This run uses the IHP SG13G2 PDK with a modified .lib file. The gates' delay, capacitance and power values were changed, so the results differ from those of the original IHP SG13G2. The other PDK files (.lef, .gds, wire RC) are unchanged.

File: src/rtl/trap_pkg.sv
// Shared types and constants for the machine-mode trap initiator.
package trap_pkg;

    // Width the cause constants below are defined against.
    localparam int unsigned XLEN_DEFAULT = 32;

    typedef enum logic [2:0] {
        IDLE     = 3'd0,
        FLUSH    = 3'd1,
        REDIRECT = 3'd2,
        HANDLER  = 3'd3,
        RETURN   = 3'd4
    } trap_state_e;

    localparam int unsigned CAUSE_ECALL_M        = 11;
    localparam int unsigned CAUSE_STACK_MISMATCH = 24;
    localparam int unsigned CAUSE_M_EXT_IRQ      = 11;
    localparam int unsigned CAUSE_IRQ_BIT        = XLEN_DEFAULT - 1;

    localparam logic [1:0] MTVEC_MODE_VECTORED = 2'b01;

endpackage

File: src/rtl/trap_prio_enc.sv
// Priority encoder: stack_mismatch > ecall > gated external interrupt.
module trap_prio_enc
    import trap_pkg::*;
#(
    parameter int unsigned XLEN = 32
) (
    input  logic            i_stack_mismatch,
    input  logic            i_ecall,
    input  logic            i_irq,
    output logic            o_take,
    output logic [XLEN-1:0] o_cause
);

    localparam logic [XLEN-1:0] IRQ_FLAG = XLEN'(1) << (XLEN - 1);

    // Select the highest-priority pending source and its mcause encoding.
    always_comb begin
        o_take  = i_stack_mismatch | i_ecall | i_irq;
        o_cause = '0;
        if (i_stack_mismatch)
            o_cause = XLEN'(CAUSE_STACK_MISMATCH);
        else if (i_ecall)
            o_cause = XLEN'(CAUSE_ECALL_M);
        else if (i_irq)
            o_cause = IRQ_FLAG | XLEN'(CAUSE_M_EXT_IRQ);
    end

endmodule

File: src/rtl/trap_ctrl.sv
// Machine-mode trap initiator: accepts a trap at ID/EX, strobes the CSR
// file, flushes the pipeline, redirects fetch to mtvec and back to mepc
// on mret.
// Optional build macro TRAP_VECTORED_EN: vectored mtvec mode for interrupts.
module trap_ctrl
    import trap_pkg::*;
#(
    parameter int unsigned XLEN         = 32,
    parameter int unsigned FLUSH_CYCLES = 2
) (
    input  logic            clk,
    input  logic            Rst,
    input  logic            ex_valid,
    input  logic            stall,
    input  logic            ecall,
    input  logic            stack_mismatch,
    input  logic            uart_IRQ,
    input  logic            irq_en,
    input  logic            mret,
    input  logic [XLEN-1:0] ID_EX_pres_addr,
    input  logic [XLEN-1:0] mtvec,
    input  logic [XLEN-1:0] mepc,
    output logic            trigger_trap,
    output logic [XLEN-1:0] trap_cause,
    output logic            flush,
    output logic            pc_redirect,
    output logic [XLEN-1:0] redirect_addr,
    output logic            trapping,
    output logic            double_fault
);

    localparam logic [2:0] CNT_INIT = 3'(FLUSH_CYCLES - 1);

    trap_state_e     r_state;
    logic [2:0]      r_cnt;
    logic [XLEN-1:0] r_cause;
    logic            r_dfault;

    logic            w_take;
    logic [XLEN-1:0] w_cause;
    logic            w_accept;
    logic [XLEN-1:0] w_base;
    logic [XLEN-1:0] w_vec_addr;
    logic            w_unused_ok;

    trap_prio_enc #(
        .XLEN(XLEN)
    ) u_prio (
        .i_stack_mismatch(stack_mismatch),
        .i_ecall         (ecall),
        .i_irq           (uart_IRQ & irq_en),
        .o_take          (w_take),
        .o_cause         (w_cause)
    );

    // Accept only in IDLE; gated by Rst so outputs drop to 0 the moment reset asserts.
    assign w_accept = ~Rst & (r_state == IDLE) & ex_valid & ~stall & w_take;

    assign w_base = {mtvec[XLEN-1:2], 2'b00};

`ifdef TRAP_VECTORED_EN
    // 4*cause[XLEN-2:0] modulo 2^XLEN is just the low cause bits shifted by two.
    always_comb begin
        w_vec_addr = w_base;
        if (mtvec[1:0] == MTVEC_MODE_VECTORED && r_cause[XLEN-1])
            w_vec_addr = w_base + {r_cause[XLEN-3:0], 2'b00};
    end
`else
    assign w_vec_addr = w_base;
`endif

    // Inputs carried for interface compatibility but not needed by this logic.
    assign w_unused_ok = ^{ID_EX_pres_addr, mtvec[1:0], r_cause};

    // Trap sequencing FSM, flush counter, cause latch and sticky double fault.
    always_ff @(posedge clk or posedge Rst) begin
        if (Rst) begin
            r_state  <= IDLE;
            r_cnt    <= '0;
            r_cause  <= '0;
            r_dfault <= 1'b0;
        end else begin
            case (r_state)
                IDLE: begin
                    if (w_accept) begin
                        r_state <= FLUSH;
                        r_cnt   <= CNT_INIT;
                        r_cause <= w_cause;
                    end
                end
                FLUSH: begin
                    if (r_cnt == 3'd0)
                        r_state <= REDIRECT;
                    else
                        r_cnt <= r_cnt - 3'd1;
                end
                REDIRECT: r_state <= HANDLER;
                HANDLER: begin
                    if (ex_valid & (ecall | stack_mismatch))
                        r_dfault <= 1'b1;
                    if (mret & ex_valid & ~stall)
                        r_state <= RETURN;
                end
                RETURN:  r_state <= IDLE;
                default: r_state <= IDLE;
            endcase
        end
    end

    // Output decode from state plus the same-cycle trap strobe.
    always_comb begin
        trigger_trap  = w_accept;
        trap_cause    = w_accept ? w_cause : '0;
        flush         = (r_state == FLUSH) | (r_state == REDIRECT) | (r_state == RETURN);
        pc_redirect   = (r_state == REDIRECT) | (r_state == RETURN);
        trapping      = (r_state == HANDLER) | (r_state == RETURN);
        double_fault  = r_dfault;
        redirect_addr = '0;
        if (r_state == REDIRECT)
            redirect_addr = w_vec_addr;
        else if (r_state == RETURN)
            redirect_addr = mepc;
    end

endmodule

File: config.mk
export PLATFORM = ihp-sg13g2
export DESIGN_NAME = trap_ctrl
export DESIGN_NICKNAME = d
export VERILOG_FILES = /design/src/rtl/trap_pkg.sv /design/src/rtl/trap_prio_enc.sv /design/src/rtl/trap_ctrl.sv
export SDC_FILE = /design/constraint.sdc
export NUM_CORES = 1
export LEC_CHECK = 0
export ABC_AREA = 1
export BUFFER_PORTS_ARGS = -buffer_cell sg13g2_buf_4
export CAP_MARGIN = 5
export CORE_AREA = 20 20 101 104
export DETAILED_ROUTE_END_ITERATION = 8
export DIE_AREA = 0 0 121 124
export LIB_FILES = /design/modified/sg13g2_stdcell_typ_1p20V_25C.lib
export PLACE_DENSITY = 0.75
export RECOVER_POWER = 100
export SETUP_SLACK_MARGIN = 0.05
export SYNTH_ARGS = -nofsm -noshare
export SYNTH_HDL_FRONTEND = slang
export SYNTH_SLANG_ARGS = --single-unit
File: constraint.sdc
create_clock -name clk -period 0.95 [get_ports clk]
set_clock_uncertainty 0.1 [all_clocks]
set_input_delay 0 -clock clk [delete_from_list [all_inputs] [get_ports clk]]
set_output_delay 0 -clock clk [all_outputs]
set_load 0.05 [all_outputs]
File: ihp-sg13g2_excerpts/config.mk
# Some lines of ihp-sg13g2/config.mk
# The design's config.mk overrides what is set with ?=.
export DONT_USE_CELLS += \
sg13g2_lgcp_1 \
sg13g2_sighold \
sg13g2_slgcp_1 \
sg13g2_dfrbp_2
export IO_PLACER_V ?= Metal2
export IO_PLACER_H ?= Metal3
export MIN_ROUTING_LAYER    ?= Metal2
export MAX_ROUTING_LAYER    ?= Metal5
File: ihp-sg13g2_excerpts/tech.lef
# Some lines of ihp-sg13g2/lef/sg13g2_tech.lef
LAYER Metal2
  TYPE ROUTING ;
  DIRECTION VERTICAL ;
  PITCH 0.48 ;
  WIDTH 0.20 ;
END Metal2
LAYER Metal3
  TYPE ROUTING ;
  DIRECTION HORIZONTAL ;
  PITCH 0.42 ;
  WIDTH 0.20 ;
END Metal3
LAYER Metal4
  TYPE ROUTING ;
  DIRECTION VERTICAL ;
  PITCH 0.48 ;
  WIDTH 0.20 ;
END Metal4
LAYER Metal5
  TYPE ROUTING ;
  DIRECTION HORIZONTAL ;
  PITCH 0.42 ;
  WIDTH 0.20 ;
END Metal5
# Some lines of ihp-sg13g2/lef/sg13g2_stdcell.lef
SITE CoreSite
  CLASS CORE ;
  SIZE 0.48 BY 3.78 ;
END CoreSite
File: ihp-sg13g2_excerpts/setRC.tcl
# Some lines of ihp-sg13g2/setRC.tcl
# kohm/um and pF/um, for estimates until the routed wires are extracted.
set_layer_rc -layer Metal2 -resistance 2.53519E-03 -capacitance 1.69121E-04
set_layer_rc -layer Metal3 -resistance 1.54329E-03 -capacitance 1.82832E-04
set_layer_rc -layer Metal4 -resistance 6.31424E-04 -capacitance 1.66454E-04
set_layer_rc -layer Metal5 -resistance 6.84051E-04 -capacitance 8.57431E-05
set_wire_rc -signal -resistance 2.07259E-03 -capacitance 1.73072E-04
set_wire_rc -clock -resistance 2.48603E-03 -capacitance 1.44812E-04
File: ihp-sg13g2_excerpts/modified/cells.lib
/* modified .lib: these are not the original PDK's values */
/* Excerpt of the modified library that the flow read. It holds, for a selection of cell families,
   the type with the most instances after synthesis of run 1. It also covers part of the worst setup
   path after layout of run 1. Delay tables are given for some arcs of that path, cut to the rows
   and columns near its slews and loads. Where several tables fit an arc's edges, the slowest sets
   its delay; tables that set no delay on this path are left out. Further tables are examples, with
   their first few index points only. Everything else is left out. */
/* /design/modified/sg13g2_stdcell_typ_1p20V_25C.lib (modified) */
library (sg13g2_stdcell_typ_1p20V_25C) {
  delay_model : table_lookup;
  capacitive_load_unit (1,pf);
  leakage_power_unit : "1pW";
  time_unit : "1ns";
  voltage_unit : "1V";
  nom_voltage : 1.2;
  power_lut_template (POWER_7x7ds1) {
    variable_1 : input_transition_time;
    variable_2 : total_output_net_capacitance;
  }
  lu_table_template (TIMING_DELAY_7x7ds1) {
    variable_1 : input_net_transition;
    variable_2 : total_output_net_capacitance;
  }
  power_lut_template (passive_POWER_7x1ds1) {
    variable_1 : input_transition_time;
  }
  cell (sg13g2_a21oi_1) {
    area : 9.072;
    cell_leakage_power : 87.0025;
    pin (Y) {
      direction : "output";
      function : "!((A1*A2)+B1)";
      timing () {
        related_pin : "A1";
        timing_sense : negative_unate;
        timing_type : combinational;
        cell_rise (TIMING_DELAY_7x7ds1) {
          index_1 ("0.0186, 0.0966");
          index_2 ("0.001, 0.0234, 0.039");
          values ( \
            "0.0403428, 0.153685, 0.231113", \
            "0.0624771, 0.181599, 0.259392" \
          );
        }
      }
    }
    pin (A1) {
      direction : "input";
      capacitance : 0.00295364;
    }
    pin (A2) {
      direction : "input";
      capacitance : 0.0029885;
    }
    pin (B1) {
      direction : "input";
      capacitance : 0.00282072;
    }
  }
  cell (sg13g2_and3_1) {
    area : 12.7008;
    cell_leakage_power : 146.662;
    pin (X) {
      direction : "output";
      function : "(A*B*C)";
      timing () {
        related_pin : "A";
        timing_sense : positive_unate;
        timing_type : combinational;
        cell_rise (TIMING_DELAY_7x7ds1) {
          index_1 ("0.0186, 0.0966, 0.174");
          index_2 ("0.001, 0.0234, 0.039");
          values ( \
            "0.0764153, 0.140682, 0.17805", \
            "0.103445, 0.168145, 0.205759", \
            "0.123122, 0.189127, 0.226759" \
          );
        }
      }
    }
    pin (A) {
      direction : "input";
      capacitance : 0.00245965;
    }
    pin (B) {
      direction : "input";
      capacitance : 0.00243898;
    }
    pin (C) {
      direction : "input";
      capacitance : 0.00244681;
    }
  }
  cell (sg13g2_buf_1) {
    area : 7.2576;
    cell_leakage_power : 110.317;
    pin (X) {
      direction : "output";
      function : "A";
    }
    pin (A) {
      direction : "input";
      capacitance : 0.00278397;
    }
  }
  cell (sg13g2_buf_2) {
    area : 9.072;
    pin (X) {
      direction : "output";
      function : "A";
      timing () {
        related_pin : "A";
        timing_sense : positive_unate;
        timing_type : combinational;
        cell_rise (TIMING_DELAY_7x7ds1) {
          index_1 ("0.0186, 0.0966, 0.174");
          index_2 ("0.001, 0.0468");
          values ( \
            "0.0706461, 0.159015", \
            "0.117821, 0.207551", \
            "0.148344, 0.239941" \
          );
        }
      }
    }
    pin (A) {
      direction : "input";
      capacitance : 0.00322169;
    }
  }
  cell (sg13g2_buf_8) {
    area : 23.5872;
    pin (X) {
      direction : "output";
      function : "A";
      timing () {
        related_pin : "A";
        timing_sense : positive_unate;
        timing_type : combinational;
        cell_rise (TIMING_DELAY_7x7ds1) {
          index_1 ("0.0186, 0.0966, 0.174");
          index_2 ("0.001, 0.1872");
          values ( \
            "0.0703967, 0.162176", \
            "0.118035, 0.211296", \
            "0.149028, 0.244763" \
          );
        }
      }
    }
    pin (A) {
      direction : "input";
      capacitance : 0.0105359;
    }
  }
  cell (sg13g2_dfrbpq_1) {
    area : 48.9888;
    cell_leakage_power : 500.306;
    pin (Q) {
      direction : "output";
      function : "IQ";
    }
    pin (CLK) {
      direction : "input";
      capacitance : 0.00288047;
      internal_power () {
        rise_power (passive_POWER_7x1ds1) {
          index_1 ("0.0186, 0.0966, 0.174");
          values ( \
            "0.013698, 0.013219, 0.0132518" \
          );
        }
      }
    }
    pin (D) {
      direction : "input";
      capacitance : 0.0014764;
    }
    pin (RESET_B) {
      direction : "input";
      capacitance : 0.00529013;
    }
    ff (IQ,IQN) {
      clear : "RESET_B'";
      clocked_on : "CLK";
      next_state : "D";
    }
  }
  cell (sg13g2_dfrbpq_2) {
    area : 50.8032;
    pin (Q) {
      direction : "output";
      function : "IQ";
      timing () {
        related_pin : "CLK";
        timing_sense : non_unate;
        timing_type : rising_edge;
        cell_fall (TIMING_DELAY_7x7ds1) {
          index_1 ("0.0186, 0.0966");
          index_2 ("0.001, 0.0468");
          values ( \
            "0.166796, 0.229169", \
            "0.204373, 0.266674" \
          );
        }
      }
    }
    pin (CLK) {
      direction : "input";
      capacitance : 0.00289022;
    }
    pin (D) {
      direction : "input";
      capacitance : 0.00148021;
    }
    pin (RESET_B) {
      direction : "input";
      capacitance : 0.00533595;
    }
    ff (IQ,IQN) {
      clear : "RESET_B'";
      clocked_on : "CLK";
      next_state : "D";
    }
  }
  cell (sg13g2_inv_1) {
    area : 5.4432;
    cell_leakage_power : 70.5636;
    pin (Y) {
      direction : "output";
      function : "!(A)";
    }
    pin (A) {
      direction : "input";
      capacitance : 0.00395708;
    }
  }
  cell (sg13g2_inv_2) {
    area : 7.2576;
    pin (Y) {
      direction : "output";
      function : "!(A)";
      timing () {
        related_pin : "A";
        timing_sense : negative_unate;
        timing_type : combinational;
        cell_fall (TIMING_DELAY_7x7ds1) {
          index_1 ("0.0186, 0.0966");
          index_2 ("0.001, 0.0468, 0.078");
          values ( \
            "0.0181679, 0.0752502, 0.111464", \
            "0.035929, 0.123111, 0.162792" \
          );
        }
      }
    }
    pin (A) {
      direction : "input";
      capacitance : 0.00783133;
    }
  }
  cell (sg13g2_nand2_1) {
    area : 7.2576;
    cell_leakage_power : 82.0581;
    pin (Y) {
      direction : "output";
      function : "!(A*B)";
      internal_power () {
        related_pin : "B";
        rise_power (POWER_7x7ds1) {
          index_1 ("0.0186, 0.0966");
          index_2 ("0.001, 0.0234, 0.039");
          values ( \
            "0.00230178, 0.00247588, 0.00244675", \
            "0.00212177, 0.00231524, 0.00232138" \
          );
        }
      }
    }
    pin (A) {
      direction : "input";
      capacitance : 0.00305909;
    }
    pin (B) {
      direction : "input";
      capacitance : 0.00315681;
    }
  }
  cell (sg13g2_nand2_2) {
    area : 10.8864;
    pin (Y) {
      direction : "output";
      function : "!(A*B)";
      timing () {
        related_pin : "B";
        timing_sense : negative_unate;
        timing_type : combinational;
        cell_fall (TIMING_DELAY_7x7ds1) {
          index_1 ("0.0186, 0.0966");
          index_2 ("0.001, 0.0468");
          values ( \
            "0.0399124, 0.15849", \
            "0.068253, 0.202482" \
          );
        }
      }
    }
    pin (A) {
      direction : "input";
      capacitance : 0.00592712;
    }
    pin (B) {
      direction : "input";
      capacitance : 0.00605592;
    }
  }
  cell (sg13g2_nor2_1) {
    area : 7.2576;
    cell_leakage_power : 120.239;
    pin (Y) {
      direction : "output";
      function : "!(A+B)";
    }
    pin (A) {
      direction : "input";
      capacitance : 0.00349678;
    }
    pin (B) {
      direction : "input";
      capacitance : 0.00335692;
    }
  }
  cell (sg13g2_nor2_2) {
    area : 10.8864;
    pin (Y) {
      direction : "output";
      function : "!(A+B)";
      timing () {
        related_pin : "A";
        timing_sense : negative_unate;
        timing_type : combinational;
        cell_rise (TIMING_DELAY_7x7ds1) {
          index_1 ("0.0186, 0.0966");
          index_2 ("0.001, 0.0234, 0.039");
          values ( \
            "0.0555464, 0.149746, 0.2137", \
            "0.0884466, 0.193026, 0.258102" \
          );
        }
      }
    }
    pin (A) {
      direction : "input";
      capacitance : 0.00667382;
    }
    pin (B) {
      direction : "input";
      capacitance : 0.00644497;
    }
  }
  cell (sg13g2_o21ai_1) {
    area : 9.072;
    cell_leakage_power : 148.169;
    pin (Y) {
      direction : "output";
      function : "!((A1+A2)*B1)";
      timing () {
        related_pin : "B1";
        timing_sense : negative_unate;
        timing_type : combinational;
        when : "(!A1 * A2)";
        cell_rise (TIMING_DELAY_7x7ds1) {
          index_1 ("0.0186, 0.0966");
          index_2 ("0.001, 0.0234");
          values ( \
            "0.0193964, 0.0768586", \
            "0.0369941, 0.108969" \
          );
        }
      }
      internal_power () {
        related_pin : "B1";
        rise_power (POWER_7x7ds1) {
          index_1 ("0.0186, 0.0966, 0.174");
          index_2 ("0.001, 0.0234");
          values ( \
            "0.00186423, 0.00242956", \
            "0.00169541, 0.00216974", \
            "0.00185863, 0.00201051" \
          );
        }
      }
    }
    pin (A1) {
      direction : "input";
      capacitance : 0.00374242;
    }
    pin (A2) {
      direction : "input";
      capacitance : 0.00370807;
    }
    pin (B1) {
      direction : "input";
      capacitance : 0.00356269;
    }
  }
  cell (sg13g2_tielo) {
    area : 7.2576;
    cell_leakage_power : 59.005;
    pin (L_LO) {
      direction : "output";
      function : "0";
    }
  }
}
Results with the modified .lib:
The excerpt's cells in the synthesized netlist of run 1 --
Instances and area:
- inv_1 | count 42, area 228.6 um^2
- o21ai_1 | count 39, area 353.8 um^2
- nand2_1 | count 37, area 268.5 um^2
- buf_1 | count 29, area 210.5 um^2
- dfrbpq_1 | count 7, area 342.9 um^2
- and3_1 | count 5, area 63.5 um^2
- nand2_2 | count 5, area 54.4 um^2
- buf_2 | count 5, area 45.4 um^2
- nor2_1 | count 4, area 29.0 um^2
- a21oi_1 | count 3, area 27.2 um^2
- nor2_2 | count 2, area 21.8 um^2
- inv_2 | count 2, area 14.5 um^2
- tielo | count 1, area 7.3 um^2
- types not in the excerpt (7) | count 15, area 154.2 um^2
- total | count 196, area 1821.6 um^2

Slew, load and delay along the final worst setup path of run 1 --
With extracted wires. A load is pins plus wire; the timer also models wire resistance, so a delay can differ from the table's value at that load.
Launch: path kind reg2out, clock arrival at the launching flip-flop 0.2127 ns
Arc by arc:
- dfrbpq_2 | pins CLK -> Q, transitions rise -> fall, wire delay to the input 0.0000 ns, slew at the input 0.0464 ns, output load 0.0193 pF, arc delay 0.2050 ns
- nor2_2 | pins A -> Y, transitions fall -> rise, wire delay to the input 0.0001 ns, slew at the input 0.0422 ns, output load 0.0096 pF, arc delay 0.1030 ns
- inv_2 | pins A -> Y, transitions rise -> fall, wire delay to the input 0.0001 ns, slew at the input 0.0832 ns, output load 0.0115 pF, arc delay 0.0516 ns
- nor2_2 | pins A -> Y, transitions fall -> rise, wire delay to the input 0.0001 ns, slew at the input 0.0352 ns, output load 0.0231 pF, arc delay 0.1576 ns
- buf_2 | pins A -> X, transitions rise -> rise, wire delay to the input 0.0003 ns, slew at the input 0.1580 ns, output load 0.0178 pF, arc delay 0.1754 ns
- buf_8 | pins A -> X, transitions rise -> rise, wire delay to the input 0.0003 ns, slew at the input 0.0640 ns, output load 0.0560 pF, arc delay 0.1251 ns
- nand2_2 | pins B -> Y, transitions rise -> fall, wire delay to the input 0.0007 ns, slew at the input 0.0519 ns, output load 0.0087 pF, arc delay 0.0729 ns
- o21ai_1 | pins B1 -> Y, transitions fall -> rise, wire delay to the input 0.0001 ns, slew at the input 0.0469 ns, output load 0.0115 pF, arc delay 0.0551 ns
- buf_8 | pins A -> X, transitions rise -> rise, wire delay to the input 0.0001 ns, slew at the input 0.1078 ns, output load 0.0528 pF, arc delay 0.1482 ns
End of the path: arrival time 1.3094 ns, data required time 0.8500 ns, path slack -0.4594 ns

Results with the modified .lib:
==> results of run 1 <==
==> cell families after synthesis <==
family | synth area share
compound gates | 0.215
buf+inv | 0.298
flops | 0.188
other cells | 0.00398
simple gates | 0.295
==> Yosys cell counts <==
master / count / share of area
sg13g2_inv_1: 42 / 0.13
sg13g2_o21ai_1: 39 / 0.19
sg13g2_nand2_1: 37 / 0.15
sg13g2_buf_1: 29 / 0.12
sg13g2_dfrbpq_1: 7 / 0.19
sg13g2_and3_1: 5 / 0.035
sg13g2_buf_2: 5 / 0.025
sg13g2_nand2_2: 5 / 0.030
sg13g2_nand3_1: 4 / 0.020
sg13g2_nor2_1: 4 / 0.016
sg13g2_a21oi_1: 3 / 0.015
sg13g2_buf_4: 3 / 0.024
sg13g2_nor2b_1: 3 / 0.015
sg13g2_inv_2: 2 / 0.0080
sg13g2_nor2_2: 2 / 0.012
sg13g2_nor3_1: 2 / 0.010
sg13g2_a22oi_1: 1 / 0.0060
sg13g2_and2_1: 1 / 0.0050
sg13g2_nand2b_1: 1 / 0.0050
sg13g2_tielo: 1 / 0.0040
==> timing repair <==
action,4_1_cts,5_1_grt
setup endpoints to repair,47,48
setup buffers,13,2
gates cloned,0,0
endpoints found under the hold margin,2,0
pin swaps,12,8
resized for setup,53,26
hold buffers,1,0
==> layer usage <==
layer / GRT usage / vias up / share of wire
Metal1: - / 830 / -
Metal2: 0.194 / 650 / 0.58
Metal3: 0.108 / 16 / 0.41
Metal4: 0 / 0 / 0.0069
Metal5: 0 / - / 0
==> state kept, by name, summed over array words and instances (netlist names) <==
register and count:
r_cnt 3, r_state 3, double_fault 1
==> power by group <==
part | internal [mW] | switching [mW]
registers | 0.682 | 0.0502
logic | 1.61 | 1.87
clock network | 0.135 | 0.0804
total | 2.43 | 2.00
==> cell type report <==
| type | count | area [um2] |
|---|---|---|
| multi-input cells | 107 | 1050 |
| fillers | 341 | 2040 |
| repair buffers | 149 | 2460 |
| clock buffers | 4 | 52.6 |
| flip-flops and latches | 7 | 347 |
| inverters | 44 | 254 |
| tie cells | 27 | 196 |
==> worst min-delay path by stage <==
| stage | start | endpoint | cells past startpoint |
|---|---|---|---|
| floorplan | stack_mismatch | trap_cause[0] | 1 |
| global placement | ex_valid | double_fault$_DFFE_PP0P_ | 3 |
| detailed placement | ex_valid | double_fault$_DFFE_PP0P_ | 3 |
| CTS | mret | r_state[1]$_DFFE_PP0P_ | 4 |
| global route | mret | r_state[1]$_DFFE_PP0P_ | 4 |
| finish | mret | r_state[1]$_DFFE_PP0P_ | 4 |
==> critical path: cells and delay by family (launching register included) <==
family	cells	cell delay [ns]
AOI/OAI and AO/OA	1	0.06
buffers and inverters	4	0.51
DFF	1	0.21
and+or+nand+nor	3	0.33
==> metrics by stage <==
step	instance area, um2	setup TNS (ns)	hold slack, ns	util
floorplan	2120	-2.77	0.00178	-
global placement	3600	-6.07	0.136	0.562
detailed placement	3600	-7.11	0.159	0.562
CTS	4230	-16.34	-0.0171	0.660
global route	4360	-21.58	0.0140	0.681
finish	4360	-18.05	-0.00864	0.681
==> impl_metrics.csv, run 1 <==
group,metric,value,unit
placement,dp.final_hpwl,6920,um
power_and_ir_drop,p_per_area,1020,nW/um2
grt,grt_max_degree,9,
worst_setup_path,worst_setup_path_startpoint,"r_state[0]$_DFFE_PP0P_",
clock_tree,cts_tree,"built",
detailed_routing,detail_route.iter0.violations,116,
cells_and_area,commonest_non_fill_non_tap_cell_in_the_layout,"sg13g2_buf_4",
status,run_status,"finished, violations left",
synth,number_of_distinct_library_cells_after_synthesis,20,
clock_tree,max-clock-path-buffers,2,
worst_setup_path,startpoint_type,"flop",
synth,post_synth.cell_area_avg,9.29,um2
detailed_routing,post_drt_wl_per_cell,24.6,um
clock_tree,clk_root_buffer_cell,"sg13g2_buf_4",
grt,initial_antenna_violation_count,0,
die,floorplan.initialDensity,0.285,
clock_tree,cts_buffers,3,
timing,slew_headroom,0.890,
synth,synth_warnings,1,
placement,globalplace.congestion,0.589,
detailed_routing,detail_route.drc_violations,0,
detailed_routing,metal3_wirelength,3410,um
detailed_routing,routed-wl-metal4,57,um
grt,grt_first_pass_wirelength,11900,um
cells_and_area,non_filler_instance_count_after_layout,338,
timing,finalHoldWorstSlack,-0.00864,ns
grt,grt_pass1_vias,1563,
cells_and_area,antenna_cells,0,
grt,grt_use_total,0.0733,
status,violations,"negative hold slack, negative setup slack",
timing,final_hold_violation_count,1,
worst_setup_path,worstPathArrival,1.31,ns
synth,register_bit_count_reported_by_yosys,7,
timing,setup_viol,47,
cells_and_area,final_layout_size_suffix_gt1_frac,0.530,
timing,setup_ws,-0.459,ns
power_and_ir_drop,static-leakage-power,186,nW
placement,dpl_worst_slack,-0.228,ns
timing,final_period_minus_worst_setup_slack,1.41,ns
worst_setup_path,crit_path_cell_trace,"nor2_2 -> inv_2 -> nor2_2 -> buf_2 -> buf_8 -> nand2_2 -> o21ai_1 -> buf_8",
detailed_routing,drt_pre_antenna_iters,4,
synth,synth_seq_area_share,0.188,
worst_setup_path,worstReg2RegStart,"r_state[0]$_DFFE_PP0P_",
detailed_routing,finalWirelength,8320,um
timing,timing.final.max_slew_violations,0,
worst_setup_path,type_of_the_setup_path_with_the_least_slack,"reg2out",
worst_setup_path,endpoint,"redirect_addr[8]",
synth,synth_area,1820,um2
worst_setup_path,rr_worst_depth,9,
synth,synth_cells,196,
worst_setup_path,max_stage_delay,0.21,ns
timing,worst-slew-pin-transition,0.277,ns
cells_and_area,design.final.nets,444,
hold_path,min_path_type,"in2reg",
die,rows,21,
detailed_routing,post_drt_via_cell_ratio,4.43,
die,core_region_area,6400,um2
die,chipWidth,121,um
worst_setup_path,timing.critical_path.slowest_stage_cell,"sg13g2_dfrbpq_2",
timing,drv_fanout,0,
clock_tree,sinks_on_clock_net,7,
worst_setup_path,regToRegSetupSlack,-0.30,ns
timing,part_of_the_cycle_the_worst_path_needs,1.48,
clock_tree,cts.clk_slew.worst_paths,0.05,ns
placement,dpl.cell_count,320,
worst_setup_path,timing.rr.end,"r_cnt[0]$_DFFE_PP0P_",
die,top_level_ports,174,
worst_setup_path,worst-path-max-fanout,8,
worst_setup_path,end_kind,"output pin",
timing,maxClockFrequency,710,MHz
die,die_area,15000,um2
die,chip_height,124,um
cells_and_area,top_library_cells_by_usage_in_the_layout_fill_and_taps_aside,"80 x sg13g2_buf_4, 44 x sg13g2_buf_8, 40 x sg13g2_inv_1",
flow_run,timing.max_cap.violations,0,
detailed_routing,final_antenna_net_count,0,
detailed_routing,wl_metal2,4850,um
detailed_routing,vias,1496,
grt,global_route.overflow_total,0,
timing,rsz0062_at_grt,"yes",
power_and_ir_drop,vdd_drop_max,0.0120,V
worst_setup_path,worst-endpoint-required,0.85,ns
cells_and_area,syn_to_final_growth,139,%
die,taps,0,
placement,placement.io_buffers,112,
power_and_ir_drop,totalPowerFinal,4.43,mW
clock_tree,clock_network_latency_to_the_later_pin_of_the_worst_skew_pair,0.21,ns
clock_tree,ctsHtreeMaxLevel,1,
No activity file was read; power rests on OpenSTA's default activity.
==> run 2, diff against run 1 <==
--- a/config.mk
+++ b/config.mk
@@ -8,13 +8,14 @@
 export ABC_AREA = 1
 export BUFFER_PORTS_ARGS = -buffer_cell sg13g2_buf_4
 export CAP_MARGIN = 5
-export CORE_AREA = 20 20 101 104
+export CORE_AREA = 20 20 103 106
 export DETAILED_ROUTE_END_ITERATION = 8
-export DIE_AREA = 0 0 121 124
+export DIE_AREA = 0 0 123 126
 export LIB_FILES = /design/modified/sg13g2_stdcell_typ_1p20V_25C.lib
-export PLACE_DENSITY = 0.75
+export PLACE_DENSITY = 0.76
 export RECOVER_POWER = 100
 export SETUP_SLACK_MARGIN = 0.05
 export SYNTH_ARGS = -nofsm -noshare
 export SYNTH_HDL_FRONTEND = slang
+export SYNTH_HIERARCHICAL = 1
 export SYNTH_SLANG_ARGS = --single-unit
Results with the modified .lib:
==> impl_metrics.csv, run 2 <==
group,metric,value,unit
timing,rsz0062_at_grt,"yes",
status,run_status,"finished, violations left",
worst_setup_path,worst-endpoint-required,0.85,ns
placement,dpl.cell_count,366,
synth,register_bit_count_reported_by_yosys,7,
worst_setup_path,type_of_the_setup_path_with_the_least_slack,"reg2out",
worst_setup_path,max_stage_delay,0.21,ns
synth,synth_warnings,4,
detailed_routing,post_drt_via_cell_ratio,4.65,
detailed_routing,routed-wl-metal4,445,um
synth,synth_comb_area_leader,"simple AND/OR/NAND/NOR gates",
power_and_ir_drop,power.net_switching,2.13,mW
timing,worst-slew-pin-transition,0.272,ns
die,top_level_ports,174,
die,rows,22,
synth,synth_cells,228,
synth,synth_area,2060,um2
grt,initial_antenna_violation_count,0,
cells_and_area,commonest_non_fill_non_tap_cell_in_the_layout,"sg13g2_buf_4",
timing,finalHoldWorstSlack,0.0141,ns
hold_path,min_path_type,"in2reg",
cells_and_area,post-route-cell-area,4680,um2
placement,dp.final_hpwl,7620,um
grt,global_route.overflow_total,0,
die,core_region_area,6870,um2
die,floorplan.initialDensity,0.300,
synth,synthTopCellsByArea,"sg13g2_o21ai_1 18%, sg13g2_dfrbpq_1 17%, sg13g2_and2_1 15%",
worst_setup_path,end_kind,"output pin",
synth,synth_seq_area_share,0.166,
cells_and_area,top_library_cells_by_usage_in_the_layout_fill_and_taps_aside,"77 x sg13g2_buf_4, 48 x sg13g2_buf_8, 41 x sg13g2_inv_1, 41 x sg13g2_o21ai_1, 34 x sg13g2_buf_1",
timing,setup_viol,47,
grt,grt_use_total,0.0812,
timing,setup_ws,-0.459,ns
flow_run,timing.max_cap.violations,0,
clock_tree,sinks_on_clock_net,7,
timing,slew_headroom,0.892,
clock_tree,clk_root_buffer_cell,"sg13g2_buf_4",
timing,final_hold_violation_count,0,
die,chipWidth,123,um
synth,multiplexer_area_fraction_after_synthesis,0,
synth,synthMostInstantiatedCell,"sg13g2_inv_1",
clock_tree,cts_tree,"built",
power_and_ir_drop,power.share.combinational,0.800,
power_and_ir_drop,share_of_total_power_in_sequential_cells,0.155,
detailed_routing,vias,1773,
cells_and_area,final.fill_count,327,
synth,synth_top_area_cell,"sg13g2_o21ai_1",
clock_tree,cts_buffers,3,
die,die_area,15500,um2
detailed_routing,post_drt_wl_per_cell,24.5,um
grt,grt_pass1_vias,1736,
clock_tree,cts.clk_slew.worst_paths,0.05,ns
placement,place_area,3920,um2
placement,placement.io_buffers,112,
worst_setup_path,crit_path_cell_trace,"nor2_2 -> inv_2 -> nor2_2 -> buf_8 -> buf_8 -> nand2_2 -> o21ai_1 -> buf_8",
detailed_routing,detail_route.iter0.violations,74,
placement,dpl_worst_slack,-0.221,ns
cells_and_area,antenna_cells,0,
power_and_ir_drop,swShare,0.453,
grt,grt_first_pass_wirelength,13700,um
worst_setup_path,startpoint_type,"flop",
synth,yosys_most_used_dff,"sg13g2_dfrbpq_1",
detailed_routing,drt_pre_antenna_iters,4,
placement,globalplace.congestion,0.648,
timing,drv_fanout,0,
worst_setup_path,critical_path.top_delay_family,"buffers and inverters",
power_and_ir_drop,p_per_area,1010,nW/um2
detailed_routing,finalWirelength,9340,um
synth,post_synth.cell_area_avg,9.04,um2
cells_and_area,syn_to_final_growth,127,%
synth,synth_top_cells_by_count,"47 x sg13g2_inv_1, 41 x sg13g2_o21ai_1, 38 x sg13g2_nand2_1",
synth,number_of_distinct_library_cells_after_synthesis,16,
worst_setup_path,worst-path-max-fanout,8,
worst_setup_path,timing.critical_path.slowest_stage_cell,"sg13g2_dfrbpq_2",
detailed_routing,metal3_wirelength,3550,um
power_and_ir_drop,intPower,2.58,mW
power_and_ir_drop,totalPowerFinal,4.71,mW
grt,grt_max_degree,9,
clock_tree,max-clock-path-buffers,2,
power_and_ir_drop,relative_contribution_of_the_clock_network_to_total_power,0.045,
detailed_routing,wl_metal2,5330,um
worst_setup_path,worstPathArrival,1.31,ns
worst_setup_path,critical_path_buf_inv_count,4,
clock_tree,clock_network_latency_to_the_later_pin_of_the_worst_skew_pair,0.21,ns
timing,timing.final.max_slew_violations,0,
cells_and_area,post_route_core_utilization,0.682,
die,chip_height,126,um
synth,synth-xor-area-share,0,
cells_and_area,non_filler_instance_count_after_layout,381,
timing,part_of_the_cycle_the_worst_path_needs,1.48,
timing,setup_total_negative_slack,-17.74,ns
status,violations,"negative setup slack",
die,taps,0,
timing,final_period_minus_worst_setup_slack,1.41,ns
power_and_ir_drop,static-leakage-power,204,nW
cells_and_area,final_layout_size_suffix_gt1_frac,0.451,
detailed_routing,detail_route.drc_violations,0,
power_and_ir_drop,vdd_drop_max,0.00674,V
detailed_routing,final_antenna_net_count,0,
timing,maxClockFrequency,710,MHz
cells_and_area,design.final.nets,487,
clock_tree,ctsHtreeMaxLevel,1,
synth,post_synth_and_or_nand_nor_area_fraction,0.363,
worst_setup_path,crit_path_most_repeated_cell,"sg13g2_buf_8",
synth,synth_compound_area_frac,0.198,
synth,post-synth-top-area-fraction,0.180,
run 2: cell types whose count changed in the layout (fill, tap and decap cells not counted), moves of 3 or more:
cell and delta:
sg13g2_and2_1 +29, sg13g2_buf_1 +17, sg13g2_nand2_2 -8, sg13g2_buf_8 +4, sg13g2_nand2_1 +4, sg13g2_and2_2 +3, sg13g2_buf_2 -3, sg13g2_buf_4 -3
sg13g2_inv_2 +3
run 2: cell type report:
class | count | area (um2) | share of cell area
inverters | 47 | 270 | 0.0578
tie cells | 27 | 196 | 0.0419
multi-input cells | 133 | 1250 | 0.267
clock buffers | 4 | 52.6 | 0.0112
flip-flops and latches | 7 | 348 | 0.0744
repair buffers | 163 | 2570 | 0.548
run 2: kinds of logic (layout without fill, tap and decap cells):
kind of cell	Yosys count	count (layout)
AND/OR/NAND/NOR	88	88
flip-flops	7	7
AO/OA/AOI/OAI	45	45
other	1	27
buffers and inverters	87	214
run 2: what timing repair did:
| action | in CTS | in global routing |
|---|---|---|
| hold buffers | 1 | 0 |
| setup endpoints to repair | 47 | 48 |
| endpoints found under the hold margin | 1 | 0 |
| setup buffers | 9 | 2 |
| pin swaps | 10 | 16 |
| resized for setup | 72 | 21 |
run 2: final timing paths:
path	slack, ns	to	from	depth (start not counted)
max	-0.46	redirect_addr[24]	r_state[0]$_DFFE_PP0P_	8
min	0.01	double_fault$_DFFE_PP0P_	ecall	4
max reg2reg	-0.29	r_cnt[1]$_DFFE_PP0P_	r_state[2]$_DFFE_PP0P_	9
min reg2reg	0.17	r_cnt[2]$_DFFE_PP0P_	r_cnt[2]$_DFFE_PP0P_	2
max in group asynchronous	0.32	r_cnt[0]$_DFFE_PP0P_	Rst	3
min in group asynchronous	0.40	r_state[1]$_DFFE_PP0P_	Rst	3
run 2: per-layer routing:
metal   global-route usage  share of wire
Metal2               0.223           0.57
Metal3               0.112           0.38
Metal4             0.00651          0.048
Metal5                   0         0.0014
run 2: worst reg2reg max path, stage delays in order (launching register included):
cell             delay, ns
sg13g2_dfrbpq_2       0.20
sg13g2_buf_1          0.10
sg13g2_inv_2          0.05
sg13g2_and3_2         0.14
sg13g2_inv_2          0.04
sg13g2_buf_1          0.08
sg13g2_buf_1          0.08
sg13g2_o21ai_1        0.17
sg13g2_nand2_1        0.11
sg13g2_o21ai_1        0.04
run 2: power by group through the flow:
stage               Combinational [mW]  Clock [mW]  Sequential [mW]
detailed placement                2.78           0            0.715
global placement                  2.75           0            0.711
floorplan                         1.67           0            0.709
CTS                               3.50       0.212            0.728
global route                      3.96       0.222            0.737
finish                            3.77       0.210            0.732
